==> src/rtl/ps16_bus_cycle.sv <==
// ps16_bus_cycle: Amiga-side 68000 asynchronous bus cycle engine for PiStorm16.
// Takes a latched request from the Pi register interface and runs one (or, for
// long transfers, two back-to-back) 68000 word cycles on the 7 MHz bus.
//
// Ports:
//   sys_clk, sys_rst            system clock, synchronous active-high reset
//   mc_clk_rising/_falling      one-sys_clk strobes marking CLK_7M edges
//   dtack_sync, berr_n_sync     synchronized nDTACK / nBERR (active low)
//   is_bm                       bus ownership; gates new starts only
//   req_start, req_*            request pulse and payload
//   d_in                        Amiga data bus input
//   req_active, req_terminated_normally, req_data_read   status / result
//   a_out, fc_out, d_out, rw_out, uds_n, lds_n           bus levels
//   abus_drive, dbus_drive, rw_drive, as_drive, ds_drive bus output enables
//
// Optional feature: define PS16_BUS_TIMEOUT_EN to abort a cycle after
// TIMEOUT_CLKS wait clocks (same outcome as BERR).
module ps16_bus_cycle #(
  parameter int unsigned TIMEOUT_CLKS = 255
) (
  input  logic        sys_clk,
  input  logic        sys_rst,
  input  logic        mc_clk_rising,
  input  logic        mc_clk_falling,
  input  logic        dtack_sync,
  input  logic        berr_n_sync,
  input  logic        is_bm,
  input  logic        req_start,
  input  logic [23:0] req_address,
  input  logic [2:0]  req_fc,
  input  logic        req_rw,
  input  logic [1:0]  req_size,
  input  logic [31:0] req_data_write,
  input  logic [15:0] d_in,
  output logic        req_active,
  output logic        req_terminated_normally,
  output logic [31:0] req_data_read,
  output logic [22:0] a_out,
  output logic [2:0]  fc_out,
  output logic [15:0] d_out,
  output logic        abus_drive,
  output logic        dbus_drive,
  output logic        rw_out,
  output logic        rw_drive,
  output logic        as_drive,
  output logic        ds_drive,
  output logic        uds_n,
  output logic        lds_n
);

  localparam int unsigned AW = 24;
  localparam int unsigned BW = 16;
  localparam int unsigned RW = 32;

  typedef enum logic [3:0] {
    ST_IDLE, ST_ARM, ST_S0, ST_S1, ST_S2, ST_S3, ST_S4, ST_S5, ST_S6, ST_S7, ST_WAIT
  } state_t;

  state_t          state_q, state_d;
  logic [AW-1:0]   addr_q, addr_d;
  logic [2:0]      fc_q, fc_d;
  logic            rw_q, rw_d;
  logic [1:0]      size_q, size_d;
  logic [RW-1:0]   wdata_q, wdata_d;
  logic            widx_q, widx_d;

  logic            active_d, normal_d;
  logic [RW-1:0]   rdata_d;
  logic [AW-2:0]   a_d;
  logic [2:0]      fco_d;
  logic [BW-1:0]   do_d;
  logic            abus_d, dbus_d, rwo_d, rwdrv_d, as_d, ds_d, uds_d, lds_d;
  logic            abort;

`ifdef PS16_BUS_TIMEOUT_EN
  localparam int unsigned CNT_W = (TIMEOUT_CLKS < 256) ? 8 : $clog2(TIMEOUT_CLKS + 1);
  logic [CNT_W-1:0] cnt_q, cnt_d;
`else
  logic [31:0] unused_timeout;
  assign unused_timeout = 32'(TIMEOUT_CLKS);
`endif

  // Request decode: size 3 behaves as word.
  logic          is_byte, is_long, uds_sel_n, lds_sel_n;
  logic [BW-1:0] wr_word;
  logic [RW-1:0] rd_merge;

  assign is_byte   = (size_q == 2'd0);
  assign is_long   = (size_q == 2'd2);
  // Byte at even address uses UDS (D15..D8), odd address uses LDS (D7..D0).
  assign uds_sel_n = is_byte & addr_q[0];
  assign lds_sel_n = is_byte & ~addr_q[0];
  assign wr_word   = is_byte ? {wdata_q[7:0], wdata_q[7:0]} :
                     (is_long && !widx_q) ? wdata_q[31:16] : wdata_q[15:0];
  assign rd_merge  = is_byte ? {24'h0, (addr_q[0] ? d_in[7:0] : d_in[15:8])} :
                     is_long ? (widx_q ? {req_data_read[31:16], d_in}
                                       : {d_in, req_data_read[15:0]}) :
                               {16'h0, d_in};

  // Next-state and next-output logic.
  always_comb begin
    state_d  = state_q;
    addr_d   = addr_q;
    fc_d     = fc_q;
    rw_d     = rw_q;
    size_d   = size_q;
    wdata_d  = wdata_q;
    widx_d   = widx_q;
    active_d = req_active;
    normal_d = req_terminated_normally;
    rdata_d  = req_data_read;
    a_d      = a_out;
    fco_d    = fc_out;
    do_d     = d_out;
    abus_d   = abus_drive;
    dbus_d   = dbus_drive;
    rwo_d    = rw_out;
    rwdrv_d  = rw_drive;
    as_d     = as_drive;
    ds_d     = ds_drive;
    uds_d    = uds_n;
    lds_d    = lds_n;
    abort    = 1'b0;
`ifdef PS16_BUS_TIMEOUT_EN
    cnt_d    = cnt_q;
`endif

    case (state_q)
      ST_IDLE: begin
        // Idle owns nothing; this also completes the release after an abort.
        abus_d  = 1'b0;
        dbus_d  = 1'b0;
        rwdrv_d = 1'b0;
        as_d    = 1'b0;
        ds_d    = 1'b0;
        rwo_d   = 1'b1;
        uds_d   = 1'b1;
        lds_d   = 1'b1;
        if (req_start && is_bm) begin
          addr_d   = req_address;
          fc_d     = req_fc;
          rw_d     = req_rw;
          size_d   = req_size;
          wdata_d  = req_data_write;
          widx_d   = 1'b0;
          active_d = 1'b1;
          state_d  = ST_ARM;
        end
      end
      ST_ARM: begin
        if (mc_clk_rising) begin
          fco_d   = fc_q;
          rwo_d   = rw_q;
          abus_d  = 1'b1;
          rwdrv_d = 1'b1;
`ifdef PS16_BUS_TIMEOUT_EN
          cnt_d   = '0;
`endif
          state_d = ST_S0;
        end
      end
      ST_S0: begin
        if (mc_clk_falling) begin
          a_d     = addr_q[AW-1:1];
          state_d = ST_S1;
        end
      end
      ST_S1: begin
        if (mc_clk_rising) begin
          as_d = 1'b1;
          if (rw_q) begin
            ds_d  = 1'b1;
            uds_d = uds_sel_n;
            lds_d = lds_sel_n;
          end
          state_d = ST_S2;
        end
      end
      ST_S2: begin
        if (mc_clk_falling) begin
          if (!rw_q) begin
            dbus_d = 1'b1;
            do_d   = wr_word;
          end
          state_d = ST_S3;
        end
      end
      ST_S3: begin
        if (mc_clk_rising) begin
          if (!rw_q) begin
            ds_d  = 1'b1;
            uds_d = uds_sel_n;
            lds_d = lds_sel_n;
          end
          state_d = ST_S4;
        end
      end
      ST_S4, ST_WAIT: begin
        // BERR takes priority over DTACK.
        if (mc_clk_falling) begin
          if (!berr_n_sync) begin
            abort = 1'b1;
          end else if (!dtack_sync) begin
            state_d = ST_S5;
          end else begin
            state_d = ST_WAIT;
`ifdef PS16_BUS_TIMEOUT_EN
            if (state_q == ST_WAIT) begin
              cnt_d = cnt_q + CNT_W'(1);
              if (cnt_d == CNT_W'(TIMEOUT_CLKS)) abort = 1'b1;
            end
`endif
          end
        end
      end
      ST_S5: begin
        if (mc_clk_rising) state_d = ST_S6;
      end
      ST_S6: begin
        if (mc_clk_falling) begin
          if (rw_q) rdata_d = rd_merge;
          as_d    = 1'b0;
          ds_d    = 1'b0;
          uds_d   = 1'b1;
          lds_d   = 1'b1;
          state_d = ST_S7;
        end
      end
      ST_S7: begin
        if (mc_clk_rising) begin
          dbus_d = 1'b0;
          if (is_long && !widx_q) begin
            addr_d  = addr_q + 24'd2;
            widx_d  = 1'b1;
`ifdef PS16_BUS_TIMEOUT_EN
            cnt_d   = '0;
`endif
            state_d = ST_S0;
          end else begin
            abus_d   = 1'b0;
            rwdrv_d  = 1'b0;
            rwo_d    = 1'b1;
            normal_d = 1'b1;
            active_d = 1'b0;
            state_d  = ST_IDLE;
          end
        end
      end
      default: state_d = ST_IDLE;
    endcase

    // Abnormal end: strobes drop now, remaining drives drop in IDLE.
    if (abort) begin
      as_d     = 1'b0;
      ds_d     = 1'b0;
      uds_d    = 1'b1;
      lds_d    = 1'b1;
      normal_d = 1'b0;
      active_d = 1'b0;
      state_d  = ST_IDLE;
    end
  end

  // State and output registers.
  always_ff @(posedge sys_clk) begin
    if (sys_rst) begin
      state_q                 <= ST_IDLE;
      addr_q                  <= '0;
      fc_q                    <= '0;
      rw_q                    <= 1'b1;
      size_q                  <= '0;
      wdata_q                 <= '0;
      widx_q                  <= 1'b0;
      req_active              <= 1'b0;
      req_terminated_normally <= 1'b1;
      req_data_read           <= '0;
      a_out                   <= '0;
      fc_out                  <= '0;
      d_out                   <= '0;
      abus_drive              <= 1'b0;
      dbus_drive              <= 1'b0;
      rw_out                  <= 1'b1;
      rw_drive                <= 1'b0;
      as_drive                <= 1'b0;
      ds_drive                <= 1'b0;
      uds_n                   <= 1'b1;
      lds_n                   <= 1'b1;
`ifdef PS16_BUS_TIMEOUT_EN
      cnt_q                   <= '0;
`endif
    end else begin
      state_q                 <= state_d;
      addr_q                  <= addr_d;
      fc_q                    <= fc_d;
      rw_q                    <= rw_d;
      size_q                  <= size_d;
      wdata_q                 <= wdata_d;
      widx_q                  <= widx_d;
      req_active              <= active_d;
      req_terminated_normally <= normal_d;
      req_data_read           <= rdata_d;
      a_out                   <= a_d;
      fc_out                  <= fco_d;
      d_out                   <= do_d;
      abus_drive              <= abus_d;
      dbus_drive              <= dbus_d;
      rw_out                  <= rwo_d;
      rw_drive                <= rwdrv_d;
      as_drive                <= as_d;
      ds_drive                <= ds_d;
      uds_n                   <= uds_d;
      lds_n                   <= lds_d;
`ifdef PS16_BUS_TIMEOUT_EN
      cnt_q                   <= cnt_d;
`endif
    end
  end

endmodule

==> config.mk <==
export PLATFORM = ihp-sg13g2
export DESIGN_NAME = ps16_bus_cycle
export DESIGN_NICKNAME = d
export VERILOG_FILES = /design/src/rtl/ps16_bus_cycle.sv
export SDC_FILE = /design/constraint.sdc
export NUM_CORES = 1
export LEC_CHECK = 0
export BUFFER_PORTS_ARGS = -buffer_cell sg13g2_buf_2
export CAP_MARGIN = 20
export CORE_AREA = 24 24 178 181
export DETAILED_ROUTE_END_ITERATION = 8
export DIE_AREA = 0 0 202 205
export PLACE_DENSITY = 0.87
export SLEW_MARGIN = 25
export SYNTH_ARGS = -nofsm -noshare
export SYNTH_HDL_FRONTEND = slang
export SYNTH_SLANG_ARGS = --single-unit
==> constraint.sdc <==
create_clock -name sys_clk -period 3.4 [get_ports sys_clk]
set_clock_uncertainty 0.2 [all_clocks]
set_input_delay 0.17 -clock sys_clk [delete_from_list [all_inputs] [get_ports sys_clk]]
set_output_delay 0.17 -clock sys_clk [all_outputs]
set_load 0.005 [all_outputs]
**After elaboration in Yosys (flattened, before gate mapping)**

Cells that the tools add are included.

- Input port bits: 86
- Output and inout port bits: 84
- Bits in registers: 150

- Add/sub/neg operators: 1
- Reductions and logical operators: 28
- Equality and inequality tests: 30
- Mux-type cells: 64
- Bitwise operators: 4

Operator list:

| operator | number |
|---|---|
| $mux W32 | 3 |
| $mux W24 | 3 |
| $mux W4 | 12 |
| $pmux W24 S2 | 1 |
| $pmux W4 S10 | 1 |
| $ne A2 B2 Y1 const B | 17 |
| $mux W16 | 2 |
| $mux W1 | 31 |
| $add A24 B2 Y24 const B | 1 |
| $reduce_and A4 Y1 | 6 |
| $eq A4 B3 Y1 const B | 4 |
| $eq A4 B4 Y1 const B | 3 |
| $pmux W1 S3 | 4 |
| $pmux W1 S4 | 3 |
| $reduce_and A11 Y1 | 1 |
| $reduce_and A3 Y1 | 3 |
| $reduce_bool A3 Y1 | 3 |
| $eq A4 B2 Y1 const B | 2 |
| $mux W8 | 1 |
| $ne A3 B3 Y1 const B | 2 |
| $reduce_and A2 Y1 | 3 |
| $reduce_and A6 Y1 | 1 |
| $reduce_bool A2 Y1 | 3 |
| $eq A4 B1 Y1 const B | 1 |
| 11 further kinds | 16 |

**Depth between registers and ports, before layout**

Gate-level depths: netlist of run 1.

- Depth in word-level cells: 6
- Gate-level depth with buffers: 10

**Worst setup path after synthesis of run 1**

No wires, ideal clock.

- Path type: flip-flop to flip-flop
- From: register addr_q[2]
- To: register addr_q[23]
- Buffers on the path: 4
- Stages on the path, launching flop included: 11
- Slack: 1.928 ns
- Data arrival time: 1.146 ns
- Required time: 3.074 ns
- Path through: dfrbpq_1 buf_8 nand4_1 buf_4 nor4_2 buf_8 and2_1 buf_8 nand3_1 a21o_1 a21oi_1

- Longest elaborated chain between the ends: 4

Ends and longest elaborated chain:

| item | RTL line | text |
|---|---|---|
| from (decl) | 60 | `logic [AW-1:0] addr_q, addr_d;` |
| from (signal assigned) | 293 | `addr_q <= addr_d;` |
| $add A24 B2 Y24 | 233 | `addr_d = addr_q + 24'd2;` |
| $mux W24 | 232 | `if (is_long && !widx_q) begin` |
| $mux W24 | 230 | `if (mc_clk_rising) begin` |
| $pmux W24 S2 | 128 | `case (state_q)` |

Every way passes these cells. The select of a mux whose other input is x is not followed.
A chain may end at the register's enable or synchronous reset.

**Final worst setup path of run 1**

- From: register state_q[3]
- To: register addr_q[19]

- Longest elaborated chain between the ends: 3
- Elaborated cells on any way between the ends: 8

Ends and longest elaborated chain:

| item | RTL line | text |
|---|---|---|
| from (decl) | 59 | `state_t state_q, state_d;` |
| from (signal assigned) | 292 | `state_q <= state_d;` |
| $eq A4 B4 Y1 or $logic_not A4 Y1 (tied branches) | 128 |  |
| $ne A2 B2 Y1 (no line) or $reduce_bool A2 Y1 (tied branches) | n/a |  |
| $reduce_and A4 Y1 (no line) | n/a |  |

Several ways; a longest one is shown, not always the timed one.

==> flow_metrics.tcl, run 1 <==
set metrics [dict create \
    hold_ws_ns 0.0440 \
    worstSetupPathType "register to register" \
    period_share_pct 69.7 \
    min_from "is_bm" \
    syn_to_final_growth_pct 38.9 \
    syn_area_per_cell_um2 16.2 \
    place_congestion 0.554 \
    fin_total_pwr_uw 5380 \
    final_cells 1336 \
    n_tap_cell 0 \
    dp.cells 1185 \
    grt_use_total_pct 12.3 \
    die_area_mm2 0.0414 \
    fp-row-count 40 \
    powerDensity_mw_per_mm2 276 \
    dp_hpwl_um 24900 \
    antenna_cells 0 \
    drive_gt1_share_pct 17.1 \
    overflow 0 \
    die_h_um 205 \
    cts_buffers 49 \
    cts_max_level 5 \
    grt_antenna_before_repair 0 \
    rrSetupSlack_ns 1.03 \
    ios 170 \
    rsz0062_at_grt "false" \
    worst_setup_path_end_kind "register" \
    ys_seq_elements 150 \
    worstPathMaxFanout 8 \
    seq_power_share_pct 48.9 \
    slowest_stage "dlygate4sd3_1" \
    via_per_inst 6.13 \
    grt_start_max_net_pins 17 \
    swShare_pct 20.9 \
    ys_types 35 \
    p_sw_uw 1120 \
    power_leakage_uw 0.402 \
    cts_tree "done" \
    worstMarginPinSlew_ns 0.536 \
    vdd_drop_max_v 0.00440 \
    totalNegativeSetupSlack_ns 0 \
    cts.sinks 150 \
    hold_violations 0 \
    min_path_cells 5 \
    post-route-min-period_ns 2.37 \
    reg2reg_to "addr_q[19]$_SDFFE_PP0P_" \
    die_w_um 202 \
    grt_pass1_vias 7876 \
    clock_latency_ns 0.38 \
    grt_pass1_wl_um 58300 \
    internal-power_uw 4250 \
    drv_slew 0 \
    cts_buffer_depth 3 \
    dr.pass1.iters 5 \
    syn_area_mm2 0.0140 \
    max_freq_mhz 422 \
    synthCells 865 \
    hold_class "input pin to register" \
    cts_resized 0 \
    max_slew_margin_pct 78.6 \
    critical_path_required_ns 3.45 \
    worst_hold_path.endpoint "req_active$_SDFFE_PP0P_" \
    start_util_pct 60.3 \
    rr_worst_depth 9 \
    fanout_violations 1 \
    setup_violations 0 \
    violations "max-fanout violations" \
    rr_startpoint "state_q[3]$_SDFFE_PP0P_" \
    drc_errors 0 \
    drtIter0Drc 774 \
    core_area_mm2 0.0232 \
    cpMostUsedCell "buf_1" \
    max_cap_violations 0 \
    start_kind "register" \
    clkPwrFrac_pct 38.3 \
    ys_warn_count 1 \
    path_clk_slew_ns 0.03 \
    drtAntennaViolNets 0 \
    fillers 795 \
    clockRootBuffer "buf_8" \
    routed_wirelength_um 38800 \
    port_buffers 169 \
    comb_power_share_pct 12.8 \
    yosysSeqAreaShare_pct 52.5 \
    slowest_delay_ns 0.38 \
    crit_path_cell_trace "buf_1 -> nor2b_2 -> nand2_1 -> o21ai_1 -> buf_1 -> buf_1 -> o21ai_1 -> a21oi_1 -> dlygate4sd3_1" \
    crit_arrival_ns 2.42 \
    routedWlPerCell_um 29.0 \
    run_status "finished with violations" \
    vias 8190 \
    nets 1414 \
]
## routing by layer
metal / up-vias / share of wire [%] / GRT usage (%) / wire [µm]
Metal1: 3850 / - / - / -
Metal2: 3780 / 53 / 34.2 / 20500
Metal3: 556 / 37 / 15.9 / 14400
Metal4: 4 / 9.9 / 1.52 / 3860
Metal5: - / 0.054 / 0 / 21
## critical path: cells and delay by family (launching register included)
kind / cells / cell delay, ns
buf+inv: 4 / 0.99
simple gates: 2 / 0.30
flops: 1 / 0.23
compound gates: 3 / 0.53
## stage by stage
stage | worst slack (ns) | utilization, % | cell area (µm²)
2_1_floorplan | 1.93 | - | 15100
3_3_place_gp | 1.51 | 70.6 | 16400
3_5_place_dp | 1.43 | 70.6 | 16400
4_1_cts | 1.09 | 83.8 | 19500
5_1_grt | 0.879 | 83.8 | 19500
6_report | 1.03 | 83.8 | 19500
## worst max path at each step
stage	startpoint	endpoint	slack, ns	cells past startpoint
after floorplan	addr_q[2]$_SDFFE_PP0P_	addr_q[23]$_SDFFE_PP0P_	1.93	10
after global placement	state_q[3]$_SDFFE_PP0P_	addr_q[12]$_SDFFE_PP0P_	1.51	9
after detailed placement	state_q[3]$_SDFFE_PP0P_	addr_q[12]$_SDFFE_PP0P_	1.43	9
after CTS	state_q[3]$_SDFFE_PP0P_	addr_q[19]$_SDFFE_PP0P_	1.09	9
after global routing	state_q[3]$_SDFFE_PP0P_	addr_q[19]$_SDFFE_PP0P_	0.88	9
final	state_q[3]$_SDFFE_PP0P_	addr_q[19]$_SDFFE_PP0P_	1.03	9
## Yosys cell counts (all sizes together)
library cell	number	share of area, %
nand2	190	9.8
dfrbpq	150	52
a21oi	112	7.3
nor2	79	4.2
buf	75	5.6
o21ai	44	2.9
mux2	33	4.3
nor3	31	2.1
a22oi	28	2.2
nand3	19	1.2
nand2b	16	1.1
inv	14	0.54
a21o	11	1.0
and2	11	0.71
a221oi	10	1.0
nand3b	7	0.63
or2	7	0.45
nand4	6	0.47
nor4	6	0.70
nor2b	5	0.35
and3	4	0.36
or3	2	0.18
or4	2	0.21
and4	1	0.10
tiehi	1	0.052
xnor2	1	0.10
## layout by cell type (no fill, tap or decap), types with 4 or more instances in the layout
cell type and n:
a22oi_1 28, tiehi 150, nor2b_1 4, nor2_2 5, buf_8 33, nor3_1 30
a21oi_1 112, buf_1 77, buf_16 16, and2_1 11, nand3b_1 7, or2_1 7
nand3_1 19, mux2_1 33, dlygate4sd3_1 92, nand4_1 6, a221oi_1 10, dfrbpq_1 150
a21o_1 11, nor2_1 74, buf_2 169, and3_1 4, inv_1 24, o21ai_1 44
nand2b_1 15, nand2_1 190
## layout make-up
cell class / count / area, µm² / area share (%)
Clock inverter: 10 / 54.4 / 0.280
Multi-Input combinational cell: 625 / 5780 / 29.7
Tie cell: 150 / 1090 / 5.60
Timing Repair Buffer: 338 / 3590 / 18.5
Sequential cell: 150 / 7350 / 37.8
Inverter: 14 / 76.2 / 0.392
Clock buffer: 49 / 1500 / 7.73
## state kept, by name, indices dropped and copies added (netlist names)
name                     count
req_data_read               32
fc_out                       3
ds_drive                     1
rw_q                         1
dbus_drive                   1
req_terminated_normally      1
size_q                       2
addr_q                      24
a_out                       23
rw_out                       1
lds_n                        1
fc_q                         3
wdata_q                     32
rw_drive                     1
req_active                   1
as_drive                     1
uds_n                        1
d_out                       16
state_q                      4
widx_q                       1
## repair_timing
item | 4_1_cts | 5_1_grt
hold buffers | 92 | 0
setup buffers | 0 | 0
endpoints found under the hold margin | 108 | 0
## power by group through the flow
stage               clock, µW  sequential [µW]  combinational, µW
CTS                      2030             2630                656
floorplan                   0             2610                459
detailed placement          0             2640                575
global placement            0             2640                559
finish                   2060             2630                689
global route             2150             2640                750
## cell families after synthesis
logic type                synth area share, %
and+or+nand+nor                          22.6
AOI/OAI and AO/OA                        14.3
DFF                                      52.5
buffers and inverters                    6.18
muxes                                    4.28
xor gates and xnor gates                0.104
other                                  0.0518
Power figures use the tool's default switching activity.
==> inputs of run 2 (changes only) <==
Settings changed: ABC_AREA set to 1, CORE_AREA 24 24 178 181 to 24 24 187 190, DIE_AREA 0 0 202 205 to 0 0 211 214, PLACE_DENSITY 0.87 to 0.78.
Clock period 3.4 ns to 2 ns, I/O delays scaled along.
==> run 2 against run 1 <==
  * The run still ends with max-fanout violations unresolved
  * Global-route usage shrank 2.8 points
  * Synthesized area shrank 7.1%
  * Non-clock buffer count grew 13
  * Via count shrank 11%
  * Hold slack lost 0.037 ns
  * Largest power group unchanged
  * Worst setup slack lost 0.99 ns
  * Die area grew 9.0%
  * Critical path type unchanged
  * Largest cell class unchanged
  * Wire length shrank 16%
  * Cell area shrank 2.6%
==> flow_metrics.tcl, run 2 <==
set metrics [dict create \
    setup_violations 0 \
    busiest_layer "Metal2" \
    dp.cells 1178 \
    syn_to_final_growth_pct 45.7 \
    place_area_mm2 0.0158 \
    wl_metal3_um 13200 \
    cts_max_level 5 \
    max_freq_mhz 511 \
    critical_path_required_ns 2.04 \
    routed_wirelength_um 32600 \
    clockRootBuffer "buf_8" \
    ys.flop_type "dfrbpq_1" \
    cts_tree "done" \
    post-route-min-period_ns 1.96 \
    slowest_delay_ns 0.21 \
    routedWlPerCell_um 24.4 \
    grt_use_total_pct 9.48 \
    place_congestion 0.546 \
    drc_errors 0 \
    max_slew_margin_pct 84.2 \
    hold_violations 0 \
    use_metal2_pct 25.3 \
    grt_pass1_wl_um 49100 \
    synth.area.top_cells "dfrbpq_1, a21oi_1, o21ai_1" \
    synth_common_cells "dfrbpq_1, a21oi_1, o21ai_1" \
    largest_registers "req_data_read x32, wdata_q x32, addr_q x24" \
    fillers 1180 \
    drv_slew 0 \
    period_share_pct 97.8 \
    drtIter0Drc 533 \
    syn_area_per_cell_um2 15.6 \
    final_area_mm2 0.0190 \
    rrSetupSlack_ns 0.04 \
    yosysSeqAreaShare_pct 56.5 \
    syn_area_mm2 0.0130 \
    finish.utilization_pct 71.7 \
    power_leakage_uw 0.615 \
    via_per_inst 5.45 \
    antenna_cells 0 \
    crit_path_cell_trace "nand2_2 -> nor3_2 -> nand4_1 -> nor3_2 -> nand4_1 -> nor3_2 -> nand2b_2 -> xnor2_1 -> o21ai_1 -> a21oi_1" \
    grt_start_max_net_pins 17 \
    totalNegativeSetupSlack_ns 0 \
    clock_latency_ns 0.38 \
    start_kind "register" \
    path_clk_slew_ns 0.03 \
    cts_buffer_depth 3 \
    core_area_mm2 0.0264 \
    die_area_mm2 0.0452 \
    vias 7297 \
    worstPathMaxFanout 5 \
    layout_commonest_cell "buf_2" \
    wl_metal4_um 1350 \
    worst_setup_path_end_kind "register" \
    drive_gt1_share_pct 18.2 \
    dr.pass1.iters 5 \
    use_metal4_pct 0.314 \
    vdd_drop_max_v 0.00733 \
    port_buffers 169 \
    fp-row-count 43 \
    grt_antenna_before_repair 0 \
    max_cap_violations 0 \
    powerDensity_mw_per_mm2 526 \
    worstSetupPathType "register to register" \
    run_status "finished with violations" \
    slowest_stage "nor3_2" \
    fanout_violations 1 \
    final_cell_mix "buf_2, tiehi, a21oi_1, dfrbpq_1, o21ai_1" \
    cts_buffers 49 \
    ios 170 \
    metal3_usage_pct 13.7 \
    violations "max-fanout violations" \
    wl_metal2_um 18000 \
    hold_class "input pin to register" \
    rsz0062_at_grt "true" \
    dp_hpwl_um 23600 \
    fin_total_pwr_uw 9980 \
    ys_warn_count 1 \
    overflow 0 \
    worstMarginPinSlew_ns 0.396 \
    n_tap_cell 0 \
    final_cells 1338 \
    cpMostUsedCell "nor3_2" \
    nets 1416 \
    drtAntennaViolNets 0 \
    synth_area_leader_cell "dfrbpq_1" \
    die_w_um 211 \
    synthCells 832 \
    yosysTopAreaCellShare_pct 56.5 \
    die_h_um 214 \
    ys_seq_elements 150 \
    ys_types 27 \
    crit_arrival_ns 2.00 \
    yosysMostFrequentCell "dfrbpq_1" \
    start_util_pct 49.2 \
    cts.sinks 150 \
    grt_pass1_vias 7312 \
]
[run 2: metal layers]
metal | part of all wire [%] | vias up
Metal1 | - | 3765
Metal2 | 55 | 3321
Metal3 | 41 | 209
Metal4 | 4.1 | 2
Metal5 | 0.0061 | -
[run 2: worst max-delay path, delay by kind of cell, from the launching register on]
| family | cells | cell delay (ns) |
|---|---|---|
| DFF | 1 | 0.20 |
| xor gates and xnor gates | 1 | 0.11 |
| and+or+nand+nor | 7 | 1.15 |
| AOI/OAI and AO/OA | 2 | 0.16 |
[run 2: layout make-up]
class,instances,area [µm²],share of cell area [%]
inverter,115,628,3.31
tie,150,1090,5.74
sequential,150,7350,38.8
clock buffer,49,1500,7.94
timing repair buffer,351,3660,19.3
multi-input combinational,513,4670,24.6
clock inverter,10,54.4,0.287
[run 2: metrics by stage]
stage,hold WS [ns],setup slack (ns)
global route,0.0320,-0.0889
floorplan,-0.000610,0.313
global placement,0.0641,0.115
CTS,0.0167,0.00376
detailed placement,0.0656,0.0822
finish,0.00719,0.0442
[run 2: worst paths after layout]
path                                             start                 endpoint  cells past startpoint
worst max register to register  addr_q[1]$_SDFFE_PP0P_  addr_q[20]$_SDFFE_PP0P_                     10
worst min register to register   a_out[6]$_SDFFE_PP0P_    a_out[6]$_SDFFE_PP0P_                      2
worst min-delay path                             is_bm   size_q[1]$_SDFFE_PP0P_                      5
worst max-delay path            addr_q[1]$_SDFFE_PP0P_  addr_q[20]$_SDFFE_PP0P_                     10
[run 2: power by group]
group	internal, µW	total [µW]	switching (µW)
registers	4660	4860	202
logic	668	1660	992
clock network	2380	3450	1070
[run 2: timing repair]
action                                  CTS  global route
hold buffers                             85             2
setup buffers                             0            14
endpoints found under the hold margin   115             1
resized for setup                         0            12
endpoints found under the setup margin    0            40
[run 2: kinds of logic after synthesis]
kind of cell / after synthesis / synth area share (%)
AO/OA/AOI/OAI: 324 / 23.7
AND/OR/NAND/NOR: 184 / 11.3
buffers and inverters: 168 / 7.88
flip-flops: 150 / 56.5
XOR/XNOR: 5 / 0.558
other: 1 / 0.0558
